$ cat src/rtl/mem_arbiter.sv
// mem_arbiter: shares one single-port synchronous RAM between two requesters.
// Each access runs IDLE -> ACCESS -> (WAIT for reads) -> IDLE, so only one
// transaction is ever outstanding.
// Build option: define MEM_ARB_RR_EN for round-robin arbitration; without it
// port 0 always wins contention and no pointer logic exists.
module mem_arbiter #(
  parameter int ADDR_W       = 32,
  parameter int DATA_W       = 32,
  parameter int READ_LATENCY = 1    // legal 1..3
) (
  input  logic              clk,
  input  logic              rst,        // asynchronous, active-low
  input  logic              m0_req,
  input  logic [ADDR_W-1:0] m0_addr,
  input  logic [DATA_W-1:0] m0_wdata,
  input  logic              m0_we,
  output logic              m0_gnt,
  output logic              m0_rvalid,
  output logic [DATA_W-1:0] m0_rdata,
  input  logic              m1_req,
  input  logic [ADDR_W-1:0] m1_addr,
  input  logic [DATA_W-1:0] m1_wdata,
  input  logic              m1_we,
  output logic              m1_gnt,
  output logic              m1_rvalid,
  output logic [DATA_W-1:0] m1_rdata,
  output logic [ADDR_W-1:0] mem_addr,
  output logic [DATA_W-1:0] mem_wdata,
  output logic              mem_we,
  input  logic [DATA_W-1:0] mem_rdata,
  output logic              busy
);

  typedef enum logic [1:0] {IDLE, ACCESS, WAIT} state_t;

  // Two bits are enough for latencies up to 3.
  localparam logic [1:0] LAT = 2'(READ_LATENCY);

  state_t            state_q, state_d;
  logic [1:0]        cnt_q, cnt_d;
  logic              sel_q, sel_d;      // port that owns the current access
  logic [ADDR_W-1:0] addr_q, addr_d;
  logic [DATA_W-1:0] wdata_q, wdata_d;
  logic              we_q, we_d;
  logic              gnt0_q, gnt0_d, gnt1_q, gnt1_d;
  logic              rv0_q, rv0_d, rv1_q, rv1_d;
  logic [DATA_W-1:0] rdata0_q, rdata0_d, rdata1_q, rdata1_d;
  logic              win;               // 1 = port 1 wins this IDLE cycle

`ifdef MEM_ARB_RR_EN
  logic ptr_q, ptr_d;                   // preferred port under contention

  // Round-robin choice: preferred port on contention, otherwise the lone requester.
  always_comb begin
    win   = m1_req & ~m0_req;
    ptr_d = ptr_q;
    if (m0_req && m1_req) begin
      win = ptr_q;
    end
    if (state_q == IDLE && (m0_req || m1_req)) begin
      ptr_d = ~ptr_q;
    end
  end

  // Pointer register, flips on every grant.
  always_ff @(posedge clk or negedge rst) begin
    if (!rst) begin
      ptr_q <= 1'b0;
    end else begin
      ptr_q <= ptr_d;
    end
  end
`else
  // Fixed priority: port 1 only wins when port 0 is not asking.
  assign win = m1_req & ~m0_req;
`endif

  // Next-state and registered-output logic for the access sequencer.
  always_comb begin
    state_d  = state_q;
    cnt_d    = cnt_q;
    sel_d    = sel_q;
    addr_d   = addr_q;
    wdata_d  = wdata_q;
    we_d     = 1'b0;
    gnt0_d   = 1'b0;
    gnt1_d   = 1'b0;
    rv0_d    = 1'b0;
    rv1_d    = 1'b0;
    rdata0_d = rdata0_q;
    rdata1_d = rdata1_q;
    case (state_q)
      IDLE: begin
        if (m0_req || m1_req) begin
          sel_d   = win;
          addr_d  = win ? m1_addr  : m0_addr;
          wdata_d = win ? m1_wdata : m0_wdata;
          we_d    = win ? m1_we    : m0_we;
          gnt0_d  = ~win;
          gnt1_d  = win;
          state_d = ACCESS;
        end
      end
      ACCESS: begin
        // we_q still holds the winner's direction during this cycle.
        if (we_q) begin
          state_d = IDLE;
        end else begin
          state_d = WAIT;
          cnt_d   = 2'd1;
        end
      end
      WAIT: begin
        if (cnt_q == LAT) begin
          state_d = IDLE;
          cnt_d   = 2'd0;
          if (sel_q) begin
            rdata1_d = mem_rdata;
            rv1_d    = 1'b1;
          end else begin
            rdata0_d = mem_rdata;
            rv0_d    = 1'b1;
          end
        end else begin
          cnt_d = cnt_q + 2'd1;
        end
      end
      default: state_d = IDLE;
    endcase
  end

  // State and output registers; reset aborts any access in flight.
  always_ff @(posedge clk or negedge rst) begin
    if (!rst) begin
      state_q  <= IDLE;
      cnt_q    <= 2'd0;
      sel_q    <= 1'b0;
      addr_q   <= '0;
      wdata_q  <= '0;
      we_q     <= 1'b0;
      gnt0_q   <= 1'b0;
      gnt1_q   <= 1'b0;
      rv0_q    <= 1'b0;
      rv1_q    <= 1'b0;
      rdata0_q <= '0;
      rdata1_q <= '0;
    end else begin
      state_q  <= state_d;
      cnt_q    <= cnt_d;
      sel_q    <= sel_d;
      addr_q   <= addr_d;
      wdata_q  <= wdata_d;
      we_q     <= we_d;
      gnt0_q   <= gnt0_d;
      gnt1_q   <= gnt1_d;
      rv0_q    <= rv0_d;
      rv1_q    <= rv1_d;
      rdata0_q <= rdata0_d;
      rdata1_q <= rdata1_d;
    end
  end

  assign m0_gnt    = gnt0_q;
  assign m1_gnt    = gnt1_q;
  assign m0_rvalid = rv0_q;
  assign m1_rvalid = rv1_q;
  assign m0_rdata  = rdata0_q;
  assign m1_rdata  = rdata1_q;
  assign mem_addr  = addr_q;
  assign mem_wdata = wdata_q;
  assign mem_we    = we_q;
  assign busy      = (state_q != IDLE);

endmodule

$ cat config.mk
export PLATFORM = ihp-sg13g2
export DESIGN_NAME = mem_arbiter
export DESIGN_NICKNAME = d
export VERILOG_FILES = /design/src/rtl/mem_arbiter.sv
export SDC_FILE = /design/constraint.sdc
export NUM_CORES = 1
export LEC_CHECK = 0
export ABC_AREA = 1
export ABC_CLOCK_PERIOD_IN_PS = 800
export BUFFER_PORTS_ARGS = -buffer_cell sg13g2_buf_2
export CAP_MARGIN = 0
export CORE_UTILIZATION = 29
export DETAILED_ROUTE_END_ITERATION = 10
export PLACE_DENSITY = 0.56
export SLEW_MARGIN = 20
export SYNTH_ARGS = -nofsm -noshare
export SYNTH_HDL_FRONTEND = slang
export SYNTH_SLANG_ARGS = --single-unit
$ cat constraint.sdc
create_clock -name clk -period 0.8 [get_ports clk]
set_input_delay 0.04 -clock clk [delete_from_list [all_inputs] [get_ports clk]]
set_output_delay 0.04 -clock clk [all_outputs]
set_load 0.01 [all_outputs]
Word-level counts from Yosys, hierarchy flattened

Cells that the tools add are included.

Register bits: 138
Bits of input ports: 166
Output and inout port bits: 134
Word-level logic and storage cells: 54

Add/sub/neg operators: 1
Equality and inequality tests: 6
Multiplexer cells: 22
Bitwise operators: 4
Reduce and logical (&&, ||, !) cells: 9

Operators with widths:

| kind                  | count |
|---|---|
| $mux W32              | 2 |
| $mux W1               | 13 |
| $mux W2               | 5 |
| $ne A2 B2 Y1 const B  | 3 |
| $pmux W2 S3           | 1 |
| $reduce_and A2 Y1     | 3 |
| $reduce_and A3 Y1     | 2 |
| $eq A2 B1 Y1 const B  | 2 |
| $pmux W2 S2           | 1 |
| $reduce_bool A2 Y1    | 2 |
| $not A1 Y1            | 3 |
| $add A2 B1 Y2 const B | 1 |
| $eq A2 B2 Y1 const B  | 1 |
| $logic_not A2 Y1      | 1 |
| $and A1 B1 Y1         | 1 |
| $logic_or A1 B1 Y1    | 1 |

Logic depth before layout (Yosys ltp)

Word-level depth: 5
Depth in mapped cells: 8
Mapped depth without buffers: 6

Worst setup path before layout

No wires, ideal clock.

Path kind: register to register
Start point: register state_q[1]
End point: register addr_q[0], in the netlist mem_addr[0]
Setup time: 0.115 ns
Arrival: 0.696 ns
Required time: 0.685 ns
Setup slack: -0.012 ns
Stages on the path, launching flop included: 8
Buffers on the path: 2
Clock period less this slack: 0.812 ns
Cells stage by stage: dfrbpq_1 nor2_2 o21ai_1 inv_2 buf_8 buf_16 nand2_2 nand2_2

Word-level cells in the longest chain between the ends: 2

Ends and longest elaborated chain:

| element                     | RTL line | text |
|---|---|---|
| from (decl)                 | 39       | `state_t state_q, state_d;` |
| from (signal assigned)      | 148      | `state_q <= state_d;` |
| $logic_not A2 Y1            | 92       | `case (state_q)` |
| $reduce_and A2 Y1 (no line) | n/a      |  |
| to (signal assigned)        | 151      | `addr_q <= addr_d;` |
| to (decl)                   | 42       | `logic [ADDR_W-1:0] addr_q, addr_d;` |

No other way between the ends.
A chain may end at the register's enable or synchronous reset.

Final worst setup path

Start point: register state_q[1]
End point: register rdata0_q[11], in the netlist m0_rdata[11]

Word-level cells in the longest chain between the ends: 2

Ends and longest elaborated chain:

| element                     | RTL line | text |
|---|---|---|
| $eq A2 B2 Y1                | 92       |  |
| $reduce_and A3 Y1 (no line) | n/a      |  |
| to (signal assigned)        | 158      | `rdata0_q <= rdata0_d;` |
| to (decl)                   | 47       | `logic [DATA_W-1:0] rdata0_q, rdata0_d, rdata1_q, rdata1_d;` |

No other way between the ends.

==> results.md <==
- Fin crit share: 1.184
- # DRC: 0
- Initial detailed-routing violation count: approximately 400
- Antenna cells: 0
- Most frequent cells in the layout: buf_2 (327), nand2_1 (274), nand2_2 (180), dlygate4sd3_1 (161), dfrbpq_1 (136)
- Fin crit period: 0.9470 ns
- Io pins: 300
- Final Hold Slack: between 0.015 and 0.02 ns
- CTS Buffer Depth: 3
- Initial Util: 0.2980
- Nets: roughly 1.6k
- CTS Sinks: 138
- Root Driver: buf_8
- H-tree depth: 5
- Crit start category: flip-flop
- Die Area: around 0.06 mm²
- Final setup fails: 134
- Die Y: 247.9 µm
- Layout Cells excl Fill: around 1.4k
- PwrDens: 1649 mW/mm²
- #FFs+latches synth: around 140
- Initial antenna violation count: 0
- CP Capture Type: flip-flop
- Placed cell area: ~0.017 mm²
- Max-cap viol count: 0
- Setup ws final: -0.1470 ns
- Worst Tran Pin Value: between 0.2 and 0.25 ns
- Status: finished with violations
- Max-fanout violation count: 1
- Worst path arrival time: between 1 and 1.5 ns
- Critical Path RT: 1.04 ns
- R2r worst-path depth: 8
- Max VDD drop: ~0.082 V
- Share of layout cells above drive strength 1: 0.4516
- Initial DRT Pass Iterations: 4
- Total number of vias: roughly 7.7k
- Clock slew at reported path FFs: 0.03 ns
- Top cell type by total area after synthesis: dfrbpq_1
- YS warnings: 1
- Worst slew margin: 0.9073
- Failing checks: max-fanout violations, negative setup slack
- Routability-driven placement congestion ratio: 0.5926
- Metal3 Usage GRT: 0.1422
- Clock skew: ~0.0059 ns
- Commonest non-fill, non-tap cell in the layout: buf_2
- Main flop type after synthesis: dfrbpq_1
- Crit Path Max Fanout: 8
- Final Hold Viols: 0
- R2R Path End: m0_rdata[11]
- Unrepaired setup endpoints after global routing: true
- Crit path from: state_q[1]
- Critical path type: flip-flop to flip-flop
- Max-slew violations: 0
- Gr busiest metal: Metal2
- WL/cell: about 28 µm
- Drt via density: ~5.3
- Post-Route WL: 40,450 µm
- Mapped cell area: 0.01314 mm²
- Leakage: roughly 1600 nW
- R2R Setup Slk: -0.15 ns
- Post-route ant nets: 0
- Seq/Total Area, Yosys: 0.5144
- Cell Rows: 55
- Count of cell types in the netlist: 16
- Core Area: between 0.04 and 0.05 mm²
- Die X: 247.9 µm
- Post-Syn Instances: around 810
- Largest net degree at the start of global routing: 17
- Syn Nets: about 970
- Total gr overflow: 0
- GR Util Metal2: 0.1981
- Synth area leaders: dfrbpq_1 (51%), nand2_1 (16%), nand2_2 (13%)
- Metal4 track demand over resource: 0.008134
- DP Cell Count: about 1.2k
- Max Fclk: about 1100 MHz
- HP Start: m1_addr[11]
- Critical path endpoint: m0_rdata[11]
- Layout area overhead: 65.57%
- Setup TNS: -14.59 ns
- Synthesized area per cell: ~16 µm²
- Fin util: 0.4934
- Well-Tap Cells: 0
- CTS Buf Count: between 40 and 50
- Final design area excluding fillers: 0.02176 mm²
- CTS tree: built
- IO Port Bufs: about 300
- DP HPWL: 28,080 µm
- Worst-skew pair later-pin latency: 0.37 ns
- Tot GR Track Use: 0.08560
- Hold Crit Class: primary input to flip-flop
- Vias in the first global route: 8,159
- First-pass GRT wire length: about 60,000 µm
- FF-to-FF Start: state_q[1]
- Fillcell total: between 2k and 2.5k
- Share of the synthesized area in the top cell type: 0.5144
[per-layer routing]
metal | wire [µm] | share of wire
Metal5 | 0 | 0
Metal4 | 1888 | 0.047
Metal3 | 18860 | 0.47
Metal2 | 19700 | 0.49
[Yosys cell counts, types with 3 or more instances]
cell type and number:
buf_2 16, buf_8 9, buf_4 15, nor2_1 4, o21ai_1 3, buf_16 11, nand3_1 130, buf_1 7
nor2_2 3, nand2_1 293, nand2_2 161, dfrbpq_1 138, inv_1 11
[final cells by class]
type	instances	area, µm²	share of cell area
inverter	13	83.46	0.003835
clock buffer	49	1504	0.06912
clock inverter	10	54.43	0.002501
timing repair buffer	629	8096	0.3720
multi-input combinational	598	5260	0.2417
sequential	138	6764	0.3108
[power breakdown]
group	internal [mW]	switching (mW)
combinational	6.42	5.78
clock	5.96	2.60
sequential	13.9	1.23
total	26.3	9.61
[cells by family after synthesis]
group | after synthesis | synth area share
buffers and inverters | 71 | 0.09125
DFF | 138 | 0.5144
and+or+nand+nor | 593 | 0.3909
AOI/OAI and AO/OA | 5 | 0.003451
[stage by stage]
stage | setup slack [ns] | power [mW]
after detailed placement | -0.1730 | 25.76
final | -0.1470 | 35.88
after global placement | -0.1393 | 25.68
after CTS | -0.1507 | 35.67
after global routing | -0.2161 | 37.68
after floorplan | 0.0006076 | 20.96
[repair_timing]
action,in CTS,in global routing
setup buffers,8,8
hold buffers,161,0
pin swaps,7,5
setup endpoints to repair,132,132
endpoints found under the hold margin,132,0
gates resized for setup,43,29
[sequential cells by signal (all words and copies together), names as in the netlist]
register   count
cnt_q          2
m1_rdata      32
m1_rvalid      1
mem_we         1
m0_gnt         1
mem_addr      32
state_q        2
m0_rvalid      1
sel_q          1
m0_rdata      32
mem_wdata     32
m1_gnt         1
[critical path, cell delays in order (launching register included)]
cell	delay, ns
dfrbpq_2	0.19
buf_1	0.09
inv_2	0.03
nor2_2	0.07
nand3_1	0.11
buf_8	0.13
buf_2	0.09
nand2_1	0.05
nand2_1	0.06
[worst min path at each step]
stage	end	slack [ns]	depth (start not counted)
4_1_cts	mem_addr[8]	0.006	5
2_1_floorplan	cnt_q[0]	0.14	0
3_3_place_gp	mem_we	0.21	3
5_1_grt	mem_addr[11]	0.02	5
3_5_place_dp	mem_we	0.22	3
6_report	mem_addr[11]	0.02	5
Note: power is estimated with default switching activity, not from simulation.
